--- config.mk ---
export PLATFORM = ihp-sg13g2
export DESIGN_NAME = song_sequencer
export DESIGN_NICKNAME = d
export VERILOG_FILES = /design/src/rtl/song_sequencer.sv
export SDC_FILE = /design/constraint.sdc
export NUM_CORES = 1
export LEC_CHECK = 0
export BUFFER_PORTS_ARGS = -buffer_cell sg13g2_buf_2
export CORE_MARGIN = 20
export CORE_UTILIZATION = 45
export CTS_BUF_LIST = sg13g2_buf_2 sg13g2_buf_4 sg13g2_buf_8
export CTS_CLUSTER_SIZE = 4
export DETAILED_ROUTE_END_ITERATION = 8
export GPL_TIMING_DRIVEN = 0
export HOLD_SLACK_MARGIN = 0.03
export PLACE_DENSITY = 0.78
export SYNTH_ARGS = -nofsm -noshare
export SYNTH_HDL_FRONTEND = slang
export SYNTH_SLANG_ARGS = --single-unit
--- constraint.sdc ---
create_clock -name clk -period 0.85 [get_ports clk]
set_input_delay 0.085 -clock clk [delete_from_list [all_inputs] [get_ports clk]]
set_output_delay 0.085 -clock clk [all_outputs]
set_load 0.005 [all_outputs]
--- src/rtl/song_sequencer.sv ---
// ---------------------------------------------------------------------------
// song_sequencer
//
// Steps through the notes of the selected song for the music player. For
// each note it addresses the song ROM, captures the {note, duration} word,
// presents it with a one-cycle new_note pulse, and then waits for the note
// player to report note_done before moving on. When the last note of the
// song completes, it sends a one-cycle song_done pulse back to the mcu. It
// then parks until restart or reset.
//
// Optional feature (compile-time macro SONG_END_MARKER_EN):
//   defined   - a ROM word with a zero duration field marks the end of the
//               song. That word is not issued, and the song finishes early.
//   undefined - a zero-duration word is issued as an ordinary note, and
//               every song runs all 2**IDX_W notes.
//
// Ports:
//   clk        in   system clock
//   reset      in   asynchronous, active-high reset
//   play       in   1 = allowed to fetch and issue the next note
//   song       in   selected song (upper ROM address bits)
//   restart    in   synchronous clear from the mcu (reset_player)
//   note_done  in   1-cycle pulse: current note finished playing
//   rom_addr   out  {song, idx}, combinational
//   rom_data   in   {note, duration}; registered ROM, valid 1 cycle after addr
//   new_note   out  1-cycle pulse; note/duration are valid
//   note       out  registered note code
//   duration   out  registered note duration
//   song_done  out  1-cycle pulse after the last note completes
// ---------------------------------------------------------------------------
module song_sequencer #(
   parameter int NOTE_W = 6,
   parameter int DUR_W  = 6,
   parameter int IDX_W  = 5,
   parameter int SONG_W = 2
) (
   input  logic                      clk,
   input  logic                      reset,
   input  logic                      play,
   input  logic [SONG_W-1:0]         song,
   input  logic                      restart,
   input  logic                      note_done,
   output logic [SONG_W+IDX_W-1:0]   rom_addr,
   input  logic [NOTE_W+DUR_W-1:0]   rom_data,
   output logic                      new_note,
   output logic [NOTE_W-1:0]         note,
   output logic [DUR_W-1:0]          duration,
   output logic                      song_done
);

   typedef enum logic [2:0] {
      ST_IDLE,
      ST_FETCH,
      ST_WAIT_ROM,
      ST_EMIT,
      ST_WAIT_DONE,
      ST_DONE,
      ST_END
   } state_t;

   localparam logic [IDX_W-1:0] LAST_IDX = '1;

   state_t            state;
   logic [IDX_W-1:0]  idx;

   // Fields of the ROM word as it arrives during WAIT_ROM.
   logic [NOTE_W-1:0] rom_note;
   logic [DUR_W-1:0]  rom_dur;
   logic              end_marker;

   assign rom_note = rom_data[NOTE_W+DUR_W-1:DUR_W];
   assign rom_dur  = rom_data[DUR_W-1:0];

`ifdef SONG_END_MARKER_EN
   assign end_marker = (rom_dur == '0);
`else
   assign end_marker = 1'b0;
`endif

   // The ROM is addressed straight from the live song select. A song change
   // mid-song therefore moves the address without touching idx. The mcu is
   // expected to issue restart along with any song change.
   assign rom_addr = {song, idx};

   // NOTE: all sequential state uses non-blocking assignments, so every
   // register in this block samples the pre-edge values of the others.
   always_ff @(posedge clk or posedge reset) begin
      if (reset) begin
         state     <= ST_IDLE;
         idx       <= '0;
         note      <= '0;
         duration  <= '0;
         new_note  <= 1'b0;
         song_done <= 1'b0;
      end else if (restart) begin
         // restart wins over everything, including a coincident note_done.
         state     <= ST_IDLE;
         idx       <= '0;
         note      <= '0;
         duration  <= '0;
         new_note  <= 1'b0;
         song_done <= 1'b0;
      end else begin
         // The pulse outputs default low. They are raised only on the edge
         // that enters EMIT or DONE, so each one lasts exactly one cycle.
         new_note  <= 1'b0;
         song_done <= 1'b0;

         case (state)
            ST_IDLE: begin
               if (play) state <= ST_FETCH;
            end

            // The address is presented during this cycle. The registered ROM
            // returns the word during WAIT_ROM.
            ST_FETCH: begin
               state <= ST_WAIT_ROM;
            end

            ST_WAIT_ROM: begin
               if (end_marker) begin
                  // The marker word is not issued. note/duration keep the
                  // previous note's value.
                  state     <= ST_DONE;
                  song_done <= 1'b1;
               end else begin
                  note     <= rom_note;
                  duration <= rom_dur;
                  new_note <= 1'b1;
                  state    <= ST_EMIT;
               end
            end

            ST_EMIT: begin
               state <= ST_WAIT_DONE;
            end

            // play only gates the fetch of the next note. A note that is
            // already playing always runs to note_done.
            ST_WAIT_DONE: begin
               if (note_done) begin
                  if (idx == LAST_IDX) begin
                     // idx never wraps. It stays on the last note.
                     state     <= ST_DONE;
                     song_done <= 1'b1;
                  end else begin
                     idx   <= idx + 1'b1;
                     state <= play ? ST_FETCH : ST_IDLE;
                  end
               end
            end

            ST_DONE: begin
               state <= ST_END;
            end

            // Parked until restart or reset. song_done is not repeated.
            ST_END: begin
               state <= ST_END;
            end

            default: begin
               state <= ST_IDLE;
            end
         endcase
      end
   end

endmodule

==> summary.md, run 1 <==
| Metric | Value |
|---|---|
| Crit path kind | reg2reg |
| Root Buffer | buf_2 |
| Pwr Total | 2.06 mW |
| Tap Count | 0 |
| Chip height | 102 um |
| HP Class | in2reg |
| Pre-CTS setup slack | -0.286 ns |
| Leak | 81.5 nW |
| CP endpoint kind | register |
| Non-Filler Instances | 161 |
| Min Hold Slack | 0.0574 ns |
| Row Count | 15 |
| TNS Setup | -0.430 ns |
| Post-DRT Antenna Nets | 0 |
| Synth Cell Area | 1740 sq um |
| Area of placed instances | 2120 sq um |
| Tcrit/Tclk final | 1.08 |
| CTS HTree Levels | 2 |
| Critical Path Source Type | register |
| Post-synth top area cell | dfrbpq_1 |
| Metal3 wire len | 1.85 mm |
| RSZ-0062 raised after global routing | true |
| Max-Cap Viols | 0 |
| Violated checks | negative setup slack |
| Simple-gate area share of the yosys netlist | 0.134 |
| Initial DRC count | 87 |
| Unique cell type count in the Yosys netlist | 22 |
| Overall routing resource usage | 0.0515 |
| Switch Pwr | 0.344 mW |
| Port bufs | 36 |
| FF+latch count, synth | 22 |
| Post-synthesis sequential area ratio | 0.619 |
| Outcome | finished, violations left |
| Worst path cell trace | buf_2, nand2b_2, nor2b_2, nand3_1, a221oi_1 |
| Layout area overhead | 41.5% |
| Largest net degree at the start of global routing | 9 |
| Final core occ | 0.702 |
| Detailed Place HPWL | 2.82 mm |
| Routability cong. | 0.552 |
| Share of cells above drive strength 1 | 0.435 |
| Placed insts | 135 |
| Top-area cell type share of the netlist area | 0.619 |
| DRT Pass-1 Iters | 4 |
| Commonest non-fill, non-tap cell in the layout | buf_2 |
| Sequential Power Share | 0.717 |
| Die width | 102 um |
| Xor/xnor share of the synthesized area | 0.00834 |
| Max Clock Skew | 0.00657 ns |
| Final setup margin | -0.0641 ns |
| WL per Instance | 24.3 um |
| Worst path slowest cell | dfrbpq_2 |
| Max-fanout violation count | 0 |
| CTS Sinks | 22 |
| Final hold vios | 0 |
| Initial antenna violation count | 0 |
| Nets | 180 |
| Logic pwr share | 0.113 |
| Via Count | 911 |
| Max Slew Vio Count | 0 |
| Worst-Skew Late Latency | 0.20 ns |
| CTS tree | done |
| CTS max path bufs | 2 |
| I/O pins | 40 |
| Core area | 3510 sq um |
| Required time worst endpoint | 0.92 ns |
| N_diodes | 0 |
| First-pass GRT wire length | 5.90 mm |
| Complex-gate fraction of the synthesized area | 0.138 |
| Worst-path maximum fanout | 7 |
| Total die area | 10400 sq um |
| Final wirelength | 3.91 mm |
| Pwr dens | 836 nW/um^2 |
| Int Pwr | 1.71 mW |
| Synth warn | 1 |
| Worst-path clk slew | 0.07 ns |
| F_max | 1090 MHz |
| Highest-count cells in the layout ignoring fill and taps | buf_2 (43), buf_1 (21), inv_1 (19), dfrbpq_1 (16), a22oi_1 (12) |
| Mux cell area share after synthesis | 0 |
| Final Cell Area | 2460 sq um |
| Inserted Clock Buffers | 5 |
| Main combinational cell family by area after synthesis | compound AO/OA/AOI/OAI gates |
| Syn nets | 111 |
| Maximum vdd drop | 0.00445 V |
| Final min period | 0.914 ns |
| Top cells by area, synth | dfrbpq_1 (62%), a22oi_1 (7.5%), inv_1 (5.6%), a21oi_1 (3.1%), buf_8 (2.7%) |
| Final number of setup-violating endpoints | 17 |
| WL Metal2 | 2.00 mm |
| Clock Power Share | 0.169 |
| Number of vias per cell | 5.66 |
| Cells after synthesis | 92 |
| Peak per-stage delay on the critical path | 0.21 ns |
| Initial Utilization | 0.496 |
| Worst Max-Slew Pin Slew | 0.229 ns |
| DRC Markers | 0 |
| Switching Share | 0.167 |
| Synth Area per Inst | 18.9 sq um |
| Metal4 WL | 66 um |
| GR Overflow Total | 0 |
| CP arrival | 0.99 ns |
| Slew HR | 0.909 |
| Via count of the first global-routing pass | 905 |
power by group through the flow:
stage	logic, mW	registers [mW]	clock network [mW]
2_1_floorplan	0.0883	1.50	0
3_3_place_gp	0.160	1.50	0
3_5_place_dp	0.175	1.50	0
4_1_cts	0.220	1.47	0.352
5_1_grt	0.255	1.48	0.398
6_report	0.234	1.48	0.348
final timing paths:
check,startpoint,to,slack [ns],cells past startpoint
max reg2reg,state[1]$_DFFE_PP0P_,idx[2]$_DFFE_PP0P_,-0.06,5
min reg2reg,idx[3]$_DFFE_PP0P_,idx[3]$_DFFE_PP0P_,0.32,2
min in group asynchronous,reset,note[4]$_DFFE_PP0P_,0.22,3
max in group asynchronous,reset,note[2]$_DFFE_PP0P_,0.33,4
min,rom_data[5],duration[5]$_DFFE_PP0P_,0.06,3
max,state[1]$_DFFE_PP0P_,idx[2]$_DFFE_PP0P_,-0.06,5
cell families after synthesis:
| logic type | count (synthesis) |
|---|---|
| xor gates and xnor gates | 1 |
| and+or+nand+nor | 23 |
| buffers and inverters | 23 |
| DFF | 22 |
| AOI/OAI and AO/OA | 23 |
what timing repair did:
action	CTS	global route
setup buffers	13	4
gates resized for setup	20	8
pin swaps	12	7
hold buffers	1	1
hold endpoints to repair	1	1
endpoints found under the setup margin	19	19
synth_stat cells:
master,number
and4_1,3
nand2b_1,2
nor2b_2,2
nor2b_1,1
buf_4,1
and3_1,2
a22oi_1,12
a221oi_1,2
inv_1,18
dfrbpq_1,22
nand3_1,1
nor3_1,3
buf_8,2
xnor2_1,1
nand2_1,1
buf_1,2
nor4_1,1
and2_1,2
or2_2,1
nor2_1,4
o21ai_1,3
a21oi_1,6
flip-flops by register name (all words and copies together) (netlist names):
signal	count
duration	6
idx	5
new_note	1
note	6
song_done	1
state	3
critical path, delay by kind of cell, from the launching register on:
family	cells	cell delay, ns
buffers and inverters	1	0.08
AND/OR/NAND/NOR	3	0.38
AO/OA/AOI/OAI	1	0.12
flip-flops	1	0.21
layout make-up:
type	instances	area [sq um]
buffer	5	76.2
sequential	22	1090
inverter	18	99.8
clock inverter	2	10.9
multi-input combinational	47	544
timing repair buffer	62	599
fill	169	1050
clock buffer	5	45.4
metal layers:
| metal | share of wire | global-route usage | vias up |
|---|---|---|---|
| Metal2 | 0.51 | 0.127 | 426 |
| Metal4 | 0.017 | 0 | 0 |
| Metal3 | 0.47 | 0.0845 | 17 |
| Metal5 | 0 | 0 | - |
| Metal1 | - | - | 468 |
No activity file was read; power rests on OpenSTA's default activity.
==> run 2: changes to the inputs <==
--- a/config.mk
+++ b/config.mk
@@ -5,9 +5,10 @@
 export SDC_FILE = /design/constraint.sdc
 export NUM_CORES = 1
 export LEC_CHECK = 0
+export ABC_AREA = 1
 export BUFFER_PORTS_ARGS = -buffer_cell sg13g2_buf_2
 export CORE_MARGIN = 20
-export CORE_UTILIZATION = 45
+export CORE_UTILIZATION = 46
 export CTS_BUF_LIST = sg13g2_buf_2 sg13g2_buf_4 sg13g2_buf_8
 export CTS_CLUSTER_SIZE = 4
 export DETAILED_ROUTE_END_ITERATION = 8
==> run 2 against run 1 <==
- the flow now finishes without violations
- clock power decreased by 5%
- setup slack gained 0.083 ns
- clock skew shrank 0.0030 ns
- sequential power about the same
- sequential share of layout area is 0.83 points lower
- cell area increased by 1.9%
- synthesized cell count up 35%
- total power rose by 0.82%
- first-iteration DRC count shrank 41%
- register-to-register slack better by 0.08 ns
- die area rose by 3.9%
- non-clock buffer count down 7
- largest power group unchanged
==> summary.md, run 2 <==
| Metric | Value |
|---|---|
| Top-area cell type share of the netlist area | 0.568 |
| CTS max path bufs | 2 |
| Max Clock Skew | 0.00361 ns |
| Sequential Power Share | 0.722 |
| Switch Pwr | 0.357 mW |
| Cells after synthesis | 124 |
| Port bufs | 36 |
| Top_reg_cell synth | dfrbpq_1 |
| N_diodes | 0 |
| Post-synth top area cell | dfrbpq_1 |
| Max-fanout violation count | 0 |
| DRT Pass-1 Iters | 4 |
| Overall routing resource usage | 0.0496 |
| Via count of the first global-routing pass | 967 |
| FF-to-FF path depth | 7 |
| Worst path cell trace | nand2_2, nor2b_2, nand3_1, nand2_2, buf_1, nand3_1, nand2_1 |
| Worst path slowest cell | dfrbpq_2 |
| Detailed Place HPWL | 2.93 mm |
| Metal4 WL | 56 um |
| I/O pins | 40 |
| Unique cell type count in the Yosys netlist | 20 |
| Number of vias per cell | 5.13 |
| Post-DRT Antenna Nets | 0 |
| Synth Area per Inst | 15.3 sq um |
| GR Overflow Total | 0 |
| Worst Max-Slew Pin Slew | 0.229 ns |
| Clock Power Share | 0.160 |
| Routability cong. | 0.553 |
| F_max | 1200 MHz |
| CTS tree | done |
| Switching Share | 0.172 |
| Peak per-stage delay on the critical path | 0.22 ns |
| Maximum vdd drop | 0.0122 V |
| Worst-Skew Late Latency | 0.19 ns |
| Highest-count cells in the layout ignoring fill and taps | buf_2 (44), nand2_1 (26), inv_1 (21), buf_1 (17), dfrbpq_1 (16) |
| Non-Filler Instances | 186 |
| Max Slew Vio Count | 0 |
| CP arrival | 0.91 ns |
| Tcrit/Tclk final | 0.978 |
| RSZ-0062 raised after global routing | true |
| Required time worst endpoint | 0.93 ns |
| Outcome | finished clean |
| Worst-path maximum fanout | 5 |
| Logic pwr share | 0.118 |
| CTS Sinks | 22 |
| Post-synthesis sequential area ratio | 0.568 |
| Synth Cell Area | 1900 sq um |
| Final number of setup-violating endpoints | 0 |
| First-pass GRT wire length | 5.84 mm |
| Top-count cell post-synth | nand2_1 |
| Largest net degree at the start of global routing | 9 |
| Syn nets | 143 |
| Initial Utilization | 0.491 |
| WL Metal2 | 1.90 mm |
| Most common library cells after synthesis | nand2_1 (30), dfrbpq_1 (22), inv_1 (19) |
| Worst hold stages | 3 |
| Commonest non-fill, non-tap cell in the layout | buf_2 |
| Leak | 96.9 nW |
| Critical Path Source Type | register |
| Die width | 104 um |
| Core area | 3860 sq um |
| DRC Markers | 0 |
| Via Count | 955 |
| WL per Instance | 20.5 um |
| Slew HR | 0.909 |
| Biggest regs | duration x6, note x6, idx x5 |
| Hold buffer count at CTS | 0 |
| Top cells by area, synth | dfrbpq_1 (57%), nand2_1 (11%), o21ai_1 (6.7%), inv_1 (5.5%), nand3_1 (3.3%) |
| Pwr Total | 2.08 mW |
| Number of cells on the critical path | 7 |
| Chip height | 104 um |
| Metal3 wire len | 1.85 mm |
| Worst-path clk slew | 0.06 ns |
| Crit path kind | reg2reg |
| Total die area | 10900 sq um |
| CP top delay family | simple AND/OR/NAND/NOR gates |
| CP bufs+invs | 1 |
| Initial antenna violation count | 0 |
| FF+latch count, synth | 22 |
| Nets | 205 |
| Tap Count | 0 |
| CP endpoint kind | register |
| CTS HTree Levels | 2 |
| Initial DRC count | 51 |
| Max-Cap Viols | 0 |
| Int Pwr | 1.72 mW |
| Final min period | 0.831 ns |
| Final hold vios | 0 |
| Inserted Clock Buffers | 5 |
| Placed insts | 166 |
| Layout area overhead | 32.4% |
| Pwr dens | 827 nW/um^2 |
| HP Class | in2reg |
| Root Buffer | buf_2 |
| Row Count | 16 |
| Synth warn | 1 |
| Final wirelength | 3.81 mm |
| Share of cells above drive strength 1 | 0.392 |
-- run 2: cell types whose count changed after synthesis, sizes merged, moves of 2 or more --
cell	before	now
o21ai	3	14
nand2b	2	0
nor3	3	5
inv	18	21
nor2	4	10
and3	2	0
nand2	1	33
a21oi	6	1
a22oi	12	0
and4	3	0
nand3	1	7
a221oi	2	0
-- run 2: repair_timing --
action,CTS,global route
pin swaps,2,8
endpoints found under the setup margin,15,16
resized for setup,12,11
setup buffers,4,11
-- run 2: metal layers --
metal,GRT usage,vias up,share of wire
Metal1,-,524,-
Metal2,0.120,419,0.50
Metal3,0.0827,12,0.49
Metal4,0.000455,0,0.015
Metal5,0,-,0
-- run 2: worst paths after layout --
| path | slack (ns) | startpoint | to |
|---|---|---|---|
| max | 0.02 | idx[1]$_DFFE_PP0P_ | idx[0]$_DFFE_PP0P_ |
| min | 0.05 | rom_data[5] | duration[5]$_DFFE_PP0P_ |
| max reg2reg | 0.02 | idx[1]$_DFFE_PP0P_ | idx[0]$_DFFE_PP0P_ |
| min reg2reg | 0.30 | duration[5]$_DFFE_PP0P_ | duration[5]$_DFFE_PP0P_ |
| max in group asynchronous | 0.31 | reset | note[0]$_DFFE_PP0P_ |
| min in group asynchronous | 0.24 | reset | note[3]$_DFFE_PP0P_ |
-- run 2: logic make-up (layout without fill, tap and decap cells) --
logic type / after synthesis / in the layout / share of synthesized area
AOI/OAI and AO/OA: 15 / 15 / 0.0718
buffers and inverters: 26 / 88 / 0.0890
DFF: 22 / 22 / 0.568
and+or+nand+nor: 61 / 61 / 0.271
-- run 2: power by group through the flow --
stage | Combinational [mW] | Sequential (mW) | Clock [mW]
after floorplan | 0.105 | 1.52 | 0
after global placement | 0.189 | 1.52 | 0
after detailed placement | 0.200 | 1.52 | 0
after CTS | 0.218 | 1.50 | 0.340
after global routing | 0.274 | 1.50 | 0.394
final | 0.245 | 1.50 | 0.332
-- run 2: final cells by class --
type                       instances  area (sq um)
sequential                        22          1090
inverter                          21           122
timing repair buffer              56           510
clock buffer                       5          45.4
buffer                             4          52.6
clock inverter                     2          10.9
multi-input combinational         76           682
fill                             210          1350
-- run 2: tightest hold or removal path, cell delays in order --
cell and delay, ns:
buf_2 0.06, nand2_1 0.03, o21ai_1 0.04
-- run 2: per-stage QoR --
stage / TNS (ns) / cell area (sq um) / setup slack [ns] / hold slack [ns] / utilization
5_1_grt: -0.243 / 2510 / -0.0479 / 0.0330 / 0.650
3_5_place_dp: -1.07 / 2270 / -0.132 / 0.256 / 0.587
2_1_floorplan: 0 / 1900 / 0.0603 / 0.184 / -
3_3_place_gp: -0.472 / 2220 / -0.0274 / 0.252 / 0.576
6_report: 0 / 2510 / 0.0188 / 0.0533 / 0.650
4_1_cts: 0 / 2390 / 0.0146 / 0.0510 / 0.618
==> run 3: changes to the inputs <==
--- a/config.mk
+++ b/config.mk
@@ -8,13 +8,13 @@
 export ABC_AREA = 1
 export BUFFER_PORTS_ARGS = -buffer_cell sg13g2_buf_2
 export CORE_MARGIN = 20
-export CORE_UTILIZATION = 46
+export CORE_UTILIZATION = 49
 export CTS_BUF_LIST = sg13g2_buf_2 sg13g2_buf_4 sg13g2_buf_8
 export CTS_CLUSTER_SIZE = 4
 export DETAILED_ROUTE_END_ITERATION = 8
 export GPL_TIMING_DRIVEN = 0
 export HOLD_SLACK_MARGIN = 0.03
-export PLACE_DENSITY = 0.78
+export PLACE_DENSITY = 0.79
 export SYNTH_ARGS = -nofsm -noshare
 export SYNTH_HDL_FRONTEND = slang
 export SYNTH_SLANG_ARGS = --single-unit
==> constraint.sdc (replaced) <==
create_clock -name clk -period 0.8 [get_ports clk]
set_input_delay 0.08 -clock clk [delete_from_list [all_inputs] [get_ports clk]]
set_output_delay 0.08 -clock clk [all_outputs]
set_load 0.005 [all_outputs]
==> run 3 against run 2 <==
- the flow now finishes with violations (negative setup slack)
- hold slack lost 0.013 ns
- cell area is 0.51% lower
- final cell count up 1.1%
- clock power grew 11%
- setup slack got worse by 0.028 ns
- die area is 3.8% lower
- total power is 6.6% higher
- sequential share of layout area increased by 0.22 points
- critical endpoint is now state[2]$_DFFE_PP0P_
==> summary.md, run 3 (synthesis results as in run 2) <==
| Metric | Value |
|---|---|
| Nets | 207 |
| Tcrit/Tclk final | 1.01 |
| Initial Utilization | 0.540 |
| Final number of setup-violating endpoints | 4 |
| Crit path kind | reg2reg |
| # fillers | 170 |
| Outcome | finished, violations left |
| CP endpoint kind | register |
| Post-DRT Antenna Nets | 0 |
| Slew HR | 0.904 |
| Detailed Place HPWL | 3.21 mm |
| Via Count | 1037 |
| Biggest regs | duration x6, note x6, idx x5 |
| Hold buffer count at CTS | 0 |
| Hold wc startpoint | rom_data[8] |
| Pre-CTS setup slack | -0.201 ns |
| Inserted Clock Buffers | 5 |
| Area of placed instances | 2270 sq um |
| Final hold vios | 0 |
| N_diodes | 0 |
| Share of cells above drive strength 1 | 0.388 |
| Final setup margin | -0.00875 ns |
| Pwr dens | 885 nW/um^2 |
| Min Hold Slack | 0.0407 ns |
| Final min period | 0.809 ns |
| Maximum vdd drop | 0.00820 V |
| Root Buffer | buf_2 |
| Core area | 3510 sq um |
| Required time worst endpoint | 0.88 ns |
| Max-fanout violation count | 0 |
| Worst-path maximum fanout | 3 |
| Worst Setup SP | state[1]$_DFFE_PP0P_ |
| First-pass GRT wire length | 6.74 mm |
| Worst R2R Start | state[1]$_DFFE_PP0P_ |
| Highest-count cells in the layout ignoring fill and taps | buf_2 (45), nand2_1 (24), inv_1 (21), buf_1 (19), dfrbpq_1 (16) |
| Max Clock Skew | 0.0149 ns |
| I/O pins | 40 |
| Final Cell Area | 2500 sq um |
| DRT Pass-1 Iters | 4 |
| Max Slew Vio Count | 0 |
| CTS Sinks | 22 |
| Layout area overhead | 31.8% |
| Chip height | 102 um |
| Leak | 77.1 nW |
| CTS max path bufs | 2 |
| CTS HTree Levels | 2 |
| Tap Count | 0 |
| Non-Filler Instances | 188 |
| HP Class | in2reg |
| Number of vias per cell | 5.52 |
| Max-Cap Viols | 0 |
| Port bufs | 36 |
| Largest net degree at the start of global routing | 9 |
| F_max | 1240 MHz |
| Overall routing resource usage | 0.0594 |
| CP arrival | 0.88 ns |
| Placed insts | 166 |
| WL per Instance | 22.7 um |
| Via count of the first global-routing pass | 1031 |
| Total die area | 10400 sq um |
| Initial antenna violation count | 0 |
| Commonest non-fill, non-tap cell in the layout | buf_2 |
| Routability cong. | 0.514 |
| Worst Max-Slew Pin Slew | 0.240 ns |
| Initial DRC count | 63 |
| Critical Path Source Type | register |
| CTS tree | done |
| Worst-Skew Late Latency | 0.20 ns |
| DRC Markers | 0 |
| Row Count | 15 |
| Die width | 102 um |
| Final wirelength | 4.27 mm |
| GR Overflow Total | 0 |
| Worst-path clk slew | 0.08 ns |
| Violated checks | negative setup slack |
| RSZ-0062 raised after global routing | true |
## run 3: cell types whose count changed in the layout (fill, tap and decap cells not counted)
| cell | change |
|---|---|
| nor3_1 | +1 |
| buf_1 | +2 |
| nand2_1 | -2 |
| buf_2 | +1 |
| buf_8 | -2 |
| nand2_2 | +2 |
| buf_4 | +1 |
| nor2b_2 | -1 |
| nor3_2 | -1 |
| nor2b_1 | +1 |
## run 3: worst paths after layout
path | end | cells past startpoint | slack [ns]
max in group asynchronous | song_done$_DFF_PP0_ | 4 | 0.27
min reg2reg | duration[0]$_DFFE_PP0P_ | 2 | 0.30
min | note[2]$_DFFE_PP0P_ | 3 | 0.04
max | state[2]$_DFFE_PP0P_ | 6 | -0.009
min in group asynchronous | note[2]$_DFFE_PP0P_ | 3 | 0.21
max reg2reg | state[2]$_DFFE_PP0P_ | 6 | -0.009
## run 3: area by class of cell
class                   count  area (sq um)  share of cell area
clock buffers               5          45.4              0.0182
flip-flops and latches     22          1090               0.436
inverters                  21           122              0.0487
multi-input cells          76           679               0.272
clock inverters             2          10.9             0.00436
plain buffers               5          47.2              0.0189
repair buffers             57           506               0.203
## run 3: per-stage QoR
| step | utilization | setup TNS (ns) | power [mW] |
|---|---|---|---|
| floorplan | - | 0 | 1.72 |
| global placement | 0.633 | -1.96 | 1.81 |
| detailed placement | 0.645 | -1.92 | 1.83 |
| CTS | 0.704 | -0.00289 | 2.21 |
| global route | 0.712 | -1.10 | 2.28 |
| finish | 0.712 | -0.0200 | 2.21 |
## run 3: critical path, cell delays in order, from the launching register on
cell and delay, ns:
dfrbpq_2 0.22, nor2_2 0.09, nand2_1 0.11, nor3_2 0.11
nor2_1 0.07, nand2_1 0.05, nand2_1 0.04
## run 3: repair_timing
item / CTS / global route
pin swaps: 7 / 3
setup buffers: 13 / 2
setup endpoints to repair: 15 / 19
gates resized for setup: 17 / 4
## run 3: power breakdown
part	total, mW	internal, mW	switching, mW
Clock	0.370	0.133	0.237
Sequential	1.59	1.56	0.0268
Combinational	0.251	0.116	0.135
Total	2.21	1.81	0.398
## run 3: routing by layer
metal,global-route usage,up-vias,routed length (um)
Metal1,-,529,-
Metal2,0.167,476,2470
Metal3,0.0811,32,1670
Metal4,0.00184,0,138
Metal5,0,-,0
